[src/rtl/redun_to_binary_serializer.sv]
// Drains a redundant-form coefficient vector into canonical WORD_LEN-bit words, LSW first,
// resolving carries one coefficient per cycle and presenting words on a valid/ready stream.
module redun_to_binary_serializer #(
    parameter int NUM_ELEMENTS = 66,
    parameter int DSP_BIT_LEN  = 17,
    parameter int WORD_LEN     = 16,
    parameter bit EMIT_CARRY   = 1'b1,
    localparam int IDX_W = $clog2(NUM_ELEMENTS + 1)
) (
    input  logic                                        i_clk,
    input  logic                                        i_rst,
    input  logic                                        i_val,
    output logic                                        o_rdy,
    input  logic [NUM_ELEMENTS-1:0][DSP_BIT_LEN-1:0]    i_dat,
    output logic                                        o_val,
    input  logic                                        i_rdy,
    output logic [WORD_LEN-1:0]                         o_dat,
    output logic [IDX_W-1:0]                            o_idx,
    output logic                                        o_last,
    output logic                                        o_ovf,
    output logic [1:0]                                  o_state
);

    localparam int CARRY_LEN = DSP_BIT_LEN - WORD_LEN + 1;
    localparam int SUM_W     = DSP_BIT_LEN + 1;
    localparam int SEL_W     = (NUM_ELEMENTS > 1) ? $clog2(NUM_ELEMENTS) : 1;

    typedef enum logic [1:0] {
        S_IDLE   = 2'd0,
        S_STREAM = 2'd1,
        S_CARRY  = 2'd2
    } state_t;

    state_t                                   state;
    logic [NUM_ELEMENTS-1:0][DSP_BIT_LEN-1:0] coef_buf;
    logic [IDX_W-1:0]                         idx;
    logic [CARRY_LEN-1:0]                     carry;

    logic [SEL_W-1:0]       rd_sel;
    logic [IDX_W-1:0]       cur_idx;
    logic [DSP_BIT_LEN-1:0] cur_coef;
    logic [CARRY_LEN-1:0]   cur_carry;
    logic [SUM_W-1:0]       sum;
    logic [CARRY_LEN-1:0]   carry_next;
    logic                   is_final;
    logic                   more_data;
    logic                   advance;
    logic                   accept;
    logic                   load_word;
    logic                   load_carry;
    logic                   finish;

    // Handshake: input vector moves on i_val && o_rdy; output word moves on o_val && i_rdy,
    // and o_val/o_dat/o_idx/o_last/o_ovf hold steady while o_val && !i_rdy.
    assign o_rdy   = (state == S_IDLE);
    assign o_state = state;
    assign rd_sel  = idx[SEL_W-1:0];

    // The acceptance cycle resolves word 0 straight from i_dat so it is valid one cycle later.
    always_comb begin
        cur_idx    = '0;
        cur_coef   = i_dat[0];
        cur_carry  = '0;
        if (state != S_IDLE) begin
            cur_idx   = idx;
            cur_coef  = coef_buf[rd_sel];
            cur_carry = carry;
        end
        sum        = {1'b0, cur_coef} + SUM_W'(cur_carry);
        carry_next = sum[SUM_W-1:WORD_LEN];
        is_final   = (cur_idx == IDX_W'(NUM_ELEMENTS - 1));
        more_data  = (idx != IDX_W'(NUM_ELEMENTS));
        advance    = !o_val || i_rdy;
        accept     = (state == S_IDLE) && i_val;
        load_word  = accept || ((state == S_STREAM) && advance && !o_last && more_data);
        load_carry = (state == S_STREAM) && advance && !o_last && !more_data;
        finish     = o_val && i_rdy && o_last;
    end

    always_ff @(posedge i_clk) begin
        if (accept) begin
            coef_buf <= i_dat;
        end
    end

    always_ff @(posedge i_clk) begin
        if (i_rst) begin
            state  <= S_IDLE;
            idx    <= '0;
            carry  <= '0;
            o_val  <= 1'b0;
            o_dat  <= '0;
            o_idx  <= '0;
            o_last <= 1'b0;
            o_ovf  <= 1'b0;
        end else if (load_word) begin
            state  <= S_STREAM;
            idx    <= cur_idx + IDX_W'(1);
            carry  <= carry_next;
            o_val  <= 1'b1;
            o_dat  <= sum[WORD_LEN-1:0];
            o_idx  <= cur_idx;
            o_last <= !EMIT_CARRY && is_final;
            o_ovf  <= !EMIT_CARRY && is_final && (carry_next != '0);
        end else if (load_carry) begin
            state  <= S_CARRY;
            o_val  <= 1'b1;
            o_dat  <= WORD_LEN'(carry);
            o_idx  <= IDX_W'(NUM_ELEMENTS);
            o_last <= 1'b1;
            o_ovf  <= 1'b0;
        end else if (finish) begin
            state  <= S_IDLE;
            o_val  <= 1'b0;
            o_last <= 1'b0;
            o_ovf  <= 1'b0;
        end
    end

endmodule

[config.mk]
export PLATFORM = ihp-sg13g2
export DESIGN_NAME = redun_to_binary_serializer
export DESIGN_NICKNAME = d
export VERILOG_FILES = /design/src/rtl/redun_to_binary_serializer.sv
export SDC_FILE = /design/constraint.sdc
export NUM_CORES = 1
export LEC_CHECK = 0
export BUFFER_PORTS_ARGS = -buffer_cell sg13g2_buf_2
export CORE_MARGIN = 25
export CORE_UTILIZATION = 50
export DETAILED_ROUTE_END_ITERATION = 7
export PLACE_DENSITY = 0.89
export SETUP_SLACK_MARGIN = 0.15
export SLEW_MARGIN = 20
export SYNTH_ARGS = -nofsm -noshare
export SYNTH_HDL_FRONTEND = slang
export SYNTH_SLANG_ARGS = --single-unit
[constraint.sdc]
create_clock -name i_clk -period 2 [get_ports i_clk]
set_clock_uncertainty 0.2 [all_clocks]
set_input_delay 0.3 -clock i_clk [delete_from_list [all_inputs] [get_ports i_clk]]
set_output_delay 0.3 -clock i_clk [all_outputs]
set_load 0.02 [all_outputs]
# == Yosys cells after proc, flatten, opt, wreduce, memory -nomap -nowiden ==
# Cells that the tools add are included.
# totals
output_inout_bits,29
mem_count,0
romBits,0
mem_bits_rw,0
regBits,1158
latch_bits,0
# classes
n_reduce_logical,18
n_mul,0
order_cmp,1
add_sub_neg,2
mux,15
n_eq_ne,2
shift,0
n_bitwise,0
div,0
# ops
op,count
$bmux 17 s7,1
$mux 17,2
$mux 16,2
$mux 7,3
$add 17x2->18,1
$lt 7x8->1 const B,1
$add 7x1->7 const B,1
$logic_and 1x1->1,7
$ne 7x7->1 const B,1
$mux 2,3
$reduce_bool 2->1,3
$mux 1,4
$logic_not 1->1,3
$reduce_bool 3->1,1
$eq 2x1->1 const B,1
$logic_not 2->1,1
$logic_or 1x1->1,2
$reduce_or 2->1,1

# == Logic depth before layout (Yosys ltp) ==
# Gate-level depths: netlist (run 1).
# depth
depth_word,7
mapped_depth,17
mapped_depth_nobuf,11

# == Worst setup path before layout (run 1) ==
# No wires, ideal clock.
# synth_path
kind,flip-flop to flip-flop
start,register idx[2]
end,register o_dat[13]
stages_incl_launch_ff,16
setup_ns,0.126
required_time_ns,1.674
n_path_buf,5
arrival_time_ns,1.726
setup_slack_ns,-0.053
cell_sequence,dfrbpq_1 -> buf_16 -> buf_16 -> buf_16 -> buf_16 -> buf_16 -> nand2b_1 -> nand3_1 -> nand4_1 -> a221oi_1 -> a21oi_2 -> a221oi_1 -> nand4_1 -> nor4_2 -> xnor2_1 -> o21ai_1
# synth_via
elab_chain_cells,5
# synth_rtl
item,line,source
"start, declared",36,logic [IDX_W-1:0] idx;
"start signal, assigned",98,idx <= cur_idx + IDX_W'(1);
$bmux 17 s7,66,cur_coef = coef_buf[rd_sel];
$mux 17 (not written as such),66,
$mux 17,64,if (state != S_IDLE) begin
$add 17x2->18,69,"sum = {1'b0, cur_coef} + SUM_W'(cur_carry);"
$mux 16,96,end else if (load_word) begin
"end signal, assigned",101,o_dat <= sum[WORD_LEN-1:0];
"end signal, assigned",108,o_dat <= WORD_LEN'(carry);
"end, declared",17,"output logic [WORD_LEN-1:0] o_dat,"
# Parallel ways exist; a longest one is shown, timed or not. The select of a mux whose other input is x is not followed.
# A chain may end at the register's enable or synchronous reset.

# == Worst setup path after layout (run 1) ==
# Same ends and word-level chain as after synthesis.

==> results of run 1 <==
## per-layer routing
| layer | vias up | global-route usage [%] |
|---|---|---|
| Metal3 | 7003 | 27.7 |
| Metal4 | 225 | 9.89 |
| Metal5 | - | 0.165 |
| Metal2 | 29640 | 55.9 |
| Metal1 | 22762 | - |
## critical path, delay by kind of cell, from the launching register on
kind	cells	cell delay, ns
flip-flops	1	0.27
XOR/XNOR	1	0.13
AND/OR/NAND/NOR	5	0.69
AO/OA/AOI/OAI	4	0.65
buffers and inverters	6	0.84
## cell type report
class,instances,area share (%)
diodes,8,0.0276
clock buffers,210,6.02
inverters,25,0.102
multi-input cells,2207,24.2
flip-flops and latches,1157,35.9
tie cells,1158,5.33
repair buffers,3466,28.4
## power by group through the flow
| stage | Sequential [W] | Clock [W] | Combinational [W] |
|---|---|---|---|
| floorplan | 0.0389 | 0 | 0.00725 |
| global placement | 0.0396 | 0 | 0.0113 |
| detailed placement | 0.0398 | 0 | 0.0116 |
| CTS | 0.0397 | 0.0226 | 0.0135 |
| global route | 0.0408 | 0.0244 | 0.0168 |
| finish | 0.0407 | 0.0240 | 0.0164 |
## what timing repair did
item | in CTS | in global routing
hold buffers | 1126 | 0
endpoints found under the hold margin | 1147 | 0
endpoints found under the setup margin | 1001 | 769
setup buffers | 27 | 78
gates resized for setup | 130 | 418
pin swaps | 34 | 64
## metrics by stage
| step | setup TNS [ns] | worst slack, ns | power, W | hold WS (ns) | utilization [%] |
|---|---|---|---|---|---|
| CTS | -9.94 | -0.597 | 0.0758 | 0.0903 | 77.8 |
| detailed placement | -22.18 | -0.838 | 0.0514 | 0.0818 | 63.1 |
| global placement | -17.35 | -0.754 | 0.0508 | 0.0788 | 63.0 |
| global route | -14.34 | -0.986 | 0.0820 | 0.112 | 80.1 |
| floorplan | -0.0779 | -0.0254 | 0.0462 | 0.0968 | - |
| finish | -13.47 | -0.895 | 0.0811 | 0.0950 | 80.1 |
## cells in the final DEF, fill, tap and decap left out, types with 8 or more instances in the layout
cell type / count
sg13g2_buf_2: 1310
sg13g2_mux2_1: 1222
sg13g2_tiehi: 1157
sg13g2_dfrbpq_1: 1153
sg13g2_dlygate4sd3_1: 1126
sg13g2_buf_1: 683
sg13g2_buf_16: 308
sg13g2_mux4_1: 219
sg13g2_buf_8: 170
sg13g2_o21ai_1: 126
sg13g2_nand2b_1: 118
sg13g2_nand2_1: 88
sg13g2_buf_4: 79
sg13g2_nor2_1: 62
sg13g2_a21oi_1: 48
sg13g2_a22oi_1: 45
sg13g2_nand3_1: 36
sg13g2_a221oi_1: 35
sg13g2_nand4_1: 31
sg13g2_and2_1: 24
sg13g2_inv_1: 21
sg13g2_nor3_1: 20
sg13g2_nor3_2: 16
sg13g2_nor2_2: 12
sg13g2_mux2_2: 10
sg13g2_or2_1: 10
sg13g2_nor4_1: 10
sg13g2_xnor2_1: 10
sg13g2_nor2b_1: 9
sg13g2_antennanp: 8
sg13g2_nand3b_1: 8
sg13g2_a21oi_2: 8
## cells by family (layout without fill, tap and decap cells)
group	count (synthesis)	after routing	synth area share (%)
compound gates	269	269	2.76
xor+xnor	13	13	0.189
buf+inv	334	3701	4.98
flops	1157	1157	56.9
mux	1451	1451	30.8
other cells	2	1166	0.0146
simple gates	474	474	4.31
## cell usage after synthesis (all sizes together), types with 8 or more instances
library cell / n / area share, %
nand4: 31 / 0.34
nand2b: 120 / 1.1
a22oi: 45 / 0.49
o21ai: 126 / 1.1
buf: 309 / 4.8
and3: 8 / 0.10
nor4: 16 / 0.22
a21oi: 56 / 0.52
xnor2: 10 / 0.15
dfrbpq: 1157 / 57
inv: 25 / 0.15
mux2: 1232 / 22
and2: 24 / 0.22
nand3: 36 / 0.33
or2: 11 / 0.10
a221oi: 35 / 0.51
nor2: 74 / 0.55
nand2: 89 / 0.65
nand3b: 8 / 0.10
mux4: 219 / 8.4
nor2b: 13 / 0.13
nor3: 36 / 0.36
## registers in the layout, summed over array words and instances (netlist names)
| signal | count |
|---|---|
| carry | 2 |
| o_val | 1 |
| coef_buf | 1122 |
| o_dat | 16 |
| idx | 7 |
| o_state | 1 |
| o_last | 1 |
| o_idx | 7 |
## worst paths after layout
| check | from | end | slack, ns | cells past startpoint |
|---|---|---|---|---|
| worst max-delay path | idx[2] | o_dat[13] | -0.89 | 16 |
| worst min-delay path | o_dat[4] | o_dat[4] | 0.1 | 2 |
| worst max register to register | idx[2] | o_dat[13] | -0.89 | 16 |
| worst min register to register | o_dat[4] | o_dat[4] | 0.1 | 2 |
==> summary.md, run 1 <==
## Status
• complete, but fails checks — result of the run
• fanout limit, setup timing — failing checks

## Clock tree
• 0.03 ns — Clock transition at path regs
• 4 — number of buffers on the longest clock path
• built — TritonCTS clock tree
• 1157 — CTS Sinks
• 5 — count of H-tree levels built during CTS
• 194 — number of buffers inserted during clock tree synthesis
• sg13g2_buf_16 — clock tree root buffer cell
• 0.44 ns — Worst-Skew Late Latency

## Floorplan
• 0.246 mm² — Die ar.
• 0 — tap cell count
• 50.6% — initial cell density of the core
• 496 µm — Horiz. Die Dim
• 117 — Row Count
• 496 µm — Vert. Die Dim
• 0.197 mm² — Core Region
• 1155 — count of boundary I/O pins

## Detailed routing
• 5 — total iterations of the first detailed-routing run
• 162 mm — Metal3 wire length
• 475 mm — wire length reported by the detailed router
• 59630 — count of vias placed by the detailed router
• 0 — count of antenna-violating nets left after detailed routing
• 94.6 mm — WL Metal4
• Metal5 — topmost layer with routed signal wires
• 8737 — Starting DRT DRC Count
• 0 — DRC violation count after routing
• 216 mm — post-route Metal2 wirelength
• 57.7 µm — average wire length per cell after detail routing
• 7.24 — Via-to-Cell Ratio

## STA
• 145% — post-route clock period utilization
• 0.399 ns — transition at the pin with the smallest max-transition slack
• 0.345 GHz — achievable frequency
• 18 — number of endpoints failing setup at the final stage
• 1 — max-fanout violation count
• 2.89 ns — final critical delay including setup and external delays
• 84.1% — normalized max-slew margin
• 0 — Final Hold Viols
• true — RSZ-0062 raised after global routing
• 0 — max-slew violation count
• -0.895 ns — Setup WS post-layout

## Run
• 0 — maximum capacitance violations

## Global route
• 22.5% — GRT Resource Usage Total
• 580 mm — wire length of the first global-routing pass
• 17 — pin count of the biggest net entering global routing
• 19 — initial antenna violation count
• 53847 — number of global-route vias before repair
• 0 — Overflow after GRT

## Placed design
• 0.124 mm² — area of placed instances
• 261 mm — estimated wirelength of the detail-placed design
• 1153 — I/O Buffers
• 6782 — dpl cells
• 0.625 — gpl congestion

## Cells and area
• 58.4% — area grow syn2layout
• 23.6% — share of final-layout standard cells stronger than drive strength 1
• 9335 — final net count
• 0.158 mm² — area of all placed cells without fillers
• 5641 — layout filler cell count
• 8231 — number of cells in the finished layout apart from fillers
• 0.0567 mm² — area used by sequential logic in the layout
• 0.0381 mm² — area of the multi-input gates

## Critical path
• sg13g2_dfrbpq_2 — slowest cell on the critical path
• buf_4 > buf_8 > buf_4 > buf_1 > nand2_1 > nand3_1 > nand4_1 > a221oi_1 > a21oi_2 > buf_2 > a221oi_1 > nand4_1 > buf_2 > nor4_2 > xnor2_1 > o21ai_1 — critical path, cell by cell
• 8 — critical path fanouts, max
• flip-flop — Crit. End Element
• reg -> reg — start-to-end type of the worst setup path
• 0.27 ns — worst stage delay on the critical path
• 2.98 ns — critical path data arrival time
• flip-flop — critical path startpoint category
• 2.09 ns — required time at the worst-slack endpoint

## Power and ir drop
• 0.0260 V — worst ir drop on vdd
• 0.0620 W — Pint
• 29.6% — clock group share of total power
• 20.2% — share of power burned in combinational logic
• 0.0191 W — switching pwr
• 514 mW/mm² — power per unit of standard cell area
• 23.5% — net switching share of the total power
• 4430 nW — cell leakage power
• 50.2% — power share of the sequential group

## Logic synthesis
• 0.0996 mm² — Post-Synthesis Cell Area
• 26.9 µm² — syn avg cell area
• 1157 — synthesized flop and latch total
• 56.9% — Seq/Total Area, Yosys
• 1 — Yosys warnings
• sg13g2_dfrbpq_1 — commonest register cell after synthesis
• 41 — post-synthesis cell type count
• 3700 — cells after synthesis

## Hold path
• reg -> reg — type of the most critical hold path

No activity file was read; power rests on OpenSTA's default activity.
==> run 2: changes to the inputs <==
Settings changed: BUFFER_PORTS_ARGS -buffer_cell sg13g2_buf_2 to -buffer_cell sg13g2_buf_4, GPL_ROUTABILITY_DRIVEN set to 0, SLEW_MARGIN 20 to 0.
==> run 2 against run 1 <==
The run still ends with fanout limit, setup timing unresolved. Clock-buffer cell count did not move. Wire length fell by 2.6%. Sequential share of layout area down 0.49 points. Global-route usage increased by 0.23 points. Core utilization grew 1.1 points. Clock power about the same. First-iteration DRC count down 16%. Die area is the same. Combinational power decreased by 5%. Highest routed layer unchanged. Register-to-register slack improved by 0.03 ns. Cell area is 1.4% higher. Setup slack improved by 0.027 ns.
==> summary.md, run 2 (synthesis results as in run 1) <==
## Status
• complete, but fails checks — result of the run
• fanout limit, setup timing — failing checks

## Floorplan
• 0 — tap cell count
• 117 — Row Count
• 0.197 mm² — Core Region
• 0.246 mm² — Die ar.
• 496 µm — Vert. Die Dim
• 50.6% — initial cell density of the core
• 496 µm — Horiz. Die Dim
• 1155 — count of boundary I/O pins

## STA
• 0.106 ns — worst hold slack
• 0.349 GHz — achievable frequency
• 0 — max-slew violation count
• 2.87 ns — final critical delay including setup and external delays
• 1 — max-fanout violation count
• true — RSZ-0062 raised after global routing
• 0 — Final Hold Viols
• 19 — number of endpoints failing setup at the final stage
• 143% — post-route clock period utilization
• 0.396 ns — transition at the pin with the smallest max-transition slack
• -13.53 ns — setup total negative slack
• 84.2% — normalized max-slew margin
• -0.868 ns — Setup WS post-layout

## Critical path
• reg -> reg — start-to-end type of the worst setup path
• 8 — critical path fanouts, max
• 2.08 ns — required time at the worst-slack endpoint
• flip-flop — critical path startpoint category
• 2.95 ns — critical path data arrival time
• flip-flop — Crit. End Element

## Placed design
• 6587 — dpl cells
• 259 mm — estimated wirelength of the detail-placed design
• 1153 — I/O Buffers

## Power and ir drop
• 19.4% — share of power burned in combinational logic
• 23.2% — net switching share of the total power
• 4370 nW — cell leakage power
• 29.9% — clock group share of total power
• 50.7% — power share of the sequential group
• 0.0150 V — worst ir drop on vdd
• 0.0186 W — switching pwr
• 502 mW/mm² — power per unit of standard cell area
• 0.0617 W — Pint

## Global route
• 22.7% — GRT Resource Usage Total
• 586 mm — wire length of the first global-routing pass
• 53573 — number of global-route vias before repair
• 17 — pin count of the biggest net entering global routing
• 18 — initial antenna violation count
• 0 — Overflow after GRT

## Cells and area
• 24.1% — share of final-layout standard cells stronger than drive strength 1
• coef_buf — largest register by flop count
• 1122 — flip-flop count of the largest register after layout
• sg13g2_buf_4, sg13g2_mux2_1, sg13g2_tiehi — commonest cells after routing, fill and taps aside
• 9104 — final net count
• 81.2% — core occupancy in the finished layout
• 8010 — number of cells in the finished layout apart from fillers
• sg13g2_buf_4 — most common cell after layout, fill and taps aside
• coef_buf: 1122 flops, o_dat: 16 flops — Regs by FF count
• 60.7% — area grow syn2layout

## Detailed routing
• 0 — DRC violation count after routing
• 57673 — count of vias placed by the detailed router
• 159 mm — Metal3 wire length
• 215 mm — post-route Metal2 wirelength
• 87.1 mm — WL Metal4
• 462 mm — wire length reported by the detailed router
• 57.7 µm — average wire length per cell after detail routing
• 7370 — Starting DRT DRC Count
• 7.20 — Via-to-Cell Ratio
• 5 — total iterations of the first detailed-routing run
• 0 — count of antenna-violating nets left after detailed routing

## Clock tree
• built — TritonCTS clock tree
• 1157 — CTS Sinks
• 194 — number of buffers inserted during clock tree synthesis
• 0.03 ns — Clock transition at path regs
• 0.43 ns — Worst-Skew Late Latency
• sg13g2_buf_16 — clock tree root buffer cell
• 5 — count of H-tree levels built during CTS
• 4 — number of buffers on the longest clock path

## Hold path
• reg -> reg — type of the most critical hold path

## Run
• 0 — maximum capacitance violations

## run 2: changes by cell type in the layout (fill, tap and decap cells not counted), moves of 7 or more
cell              change
sg13g2_a21oi_2        +7
sg13g2_buf_2       -1139
sg13g2_mux2_1         -7
sg13g2_buf_1        -196
sg13g2_buf_4       +1184
sg13g2_a21oi_1        -7
sg13g2_buf_16        -69
sg13g2_antennanp     +10
sg13g2_mux2_2         +7
sg13g2_buf_8         -10
## run 2: critical path, stage by stage (launching register included)
cell and delay [ns]:
sg13g2_dfrbpq_2 0.20, sg13g2_buf_8 0.08, sg13g2_buf_8 0.09, sg13g2_inv_4 0.10
sg13g2_buf_4 0.18, sg13g2_nor2_2 0.12, sg13g2_a221oi_1 0.24, sg13g2_a221oi_1 0.22
sg13g2_a21o_2 0.23, sg13g2_a22oi_1 0.20, sg13g2_buf_1 0.14, sg13g2_nand4_1 0.10
sg13g2_buf_4 0.12, sg13g2_nor4_2 0.24, sg13g2_xnor2_1 0.14, sg13g2_o21ai_1 0.11
## run 2: path summary, 6_finish.rpt
kind              startpoint        end  slack [ns]  cells after the start
setup / recovery      idx[0]  o_dat[11]       -0.87                     15
hold / removal     o_dat[14]  o_dat[14]        0.11                      2
setup reg to reg      idx[0]  o_dat[11]       -0.87                     15
hold reg to reg    o_dat[14]  o_dat[14]        0.11                      2
## run 2: cell type report
type,instances,area (µm²)
Sequential cell,1157,56700
Clock buffer,210,9500
Fill cell,5418,37000
Inverter,25,156
Antenna cell,18,98.0
Tie cell,1158,8400
Timing Repair Buffer,3235,46900
Multi-Input combinational cell,2207,38200
## run 2: what timing repair did
action,4_1_cts,5_1_grt
setup buffers,30,40
gates resized for setup,140,250
pin swaps,40,55
hold endpoints to repair,1138,0
endpoints found under the setup margin,934,857
hold buffers,1125,0
## run 2: per-stage QoR
stage          setup WS, ns  total power, W  instance area (µm²)
6_report             -0.868          0.0803               160000
5_1_grt               -1.01          0.0812               160000
3_5_place_dp         -0.913          0.0514               129000
3_3_place_gp         -0.763          0.0509               129000
2_1_floorplan       -0.0254          0.0462               108000
4_1_cts              -0.610          0.0759               158000
## run 2: per-layer routing
layer,track usage (%),up-vias,share of wire (%)
Metal1,-,22307,-
Metal2,57.1,28946,46
Metal3,27.7,6222,34
Metal4,9.92,198,19
Metal5,0.136,-,0.40
## run 2: power by group through the flow
stage	logic (W)	clock network, W	registers, W
after floorplan	0.00725	0	0.0389
after global placement	0.0113	0	0.0396
after detailed placement	0.0116	0	0.0398
after CTS	0.0135	0.0226	0.0397
after global routing	0.0160	0.0244	0.0408
final	0.0156	0.0240	0.0407
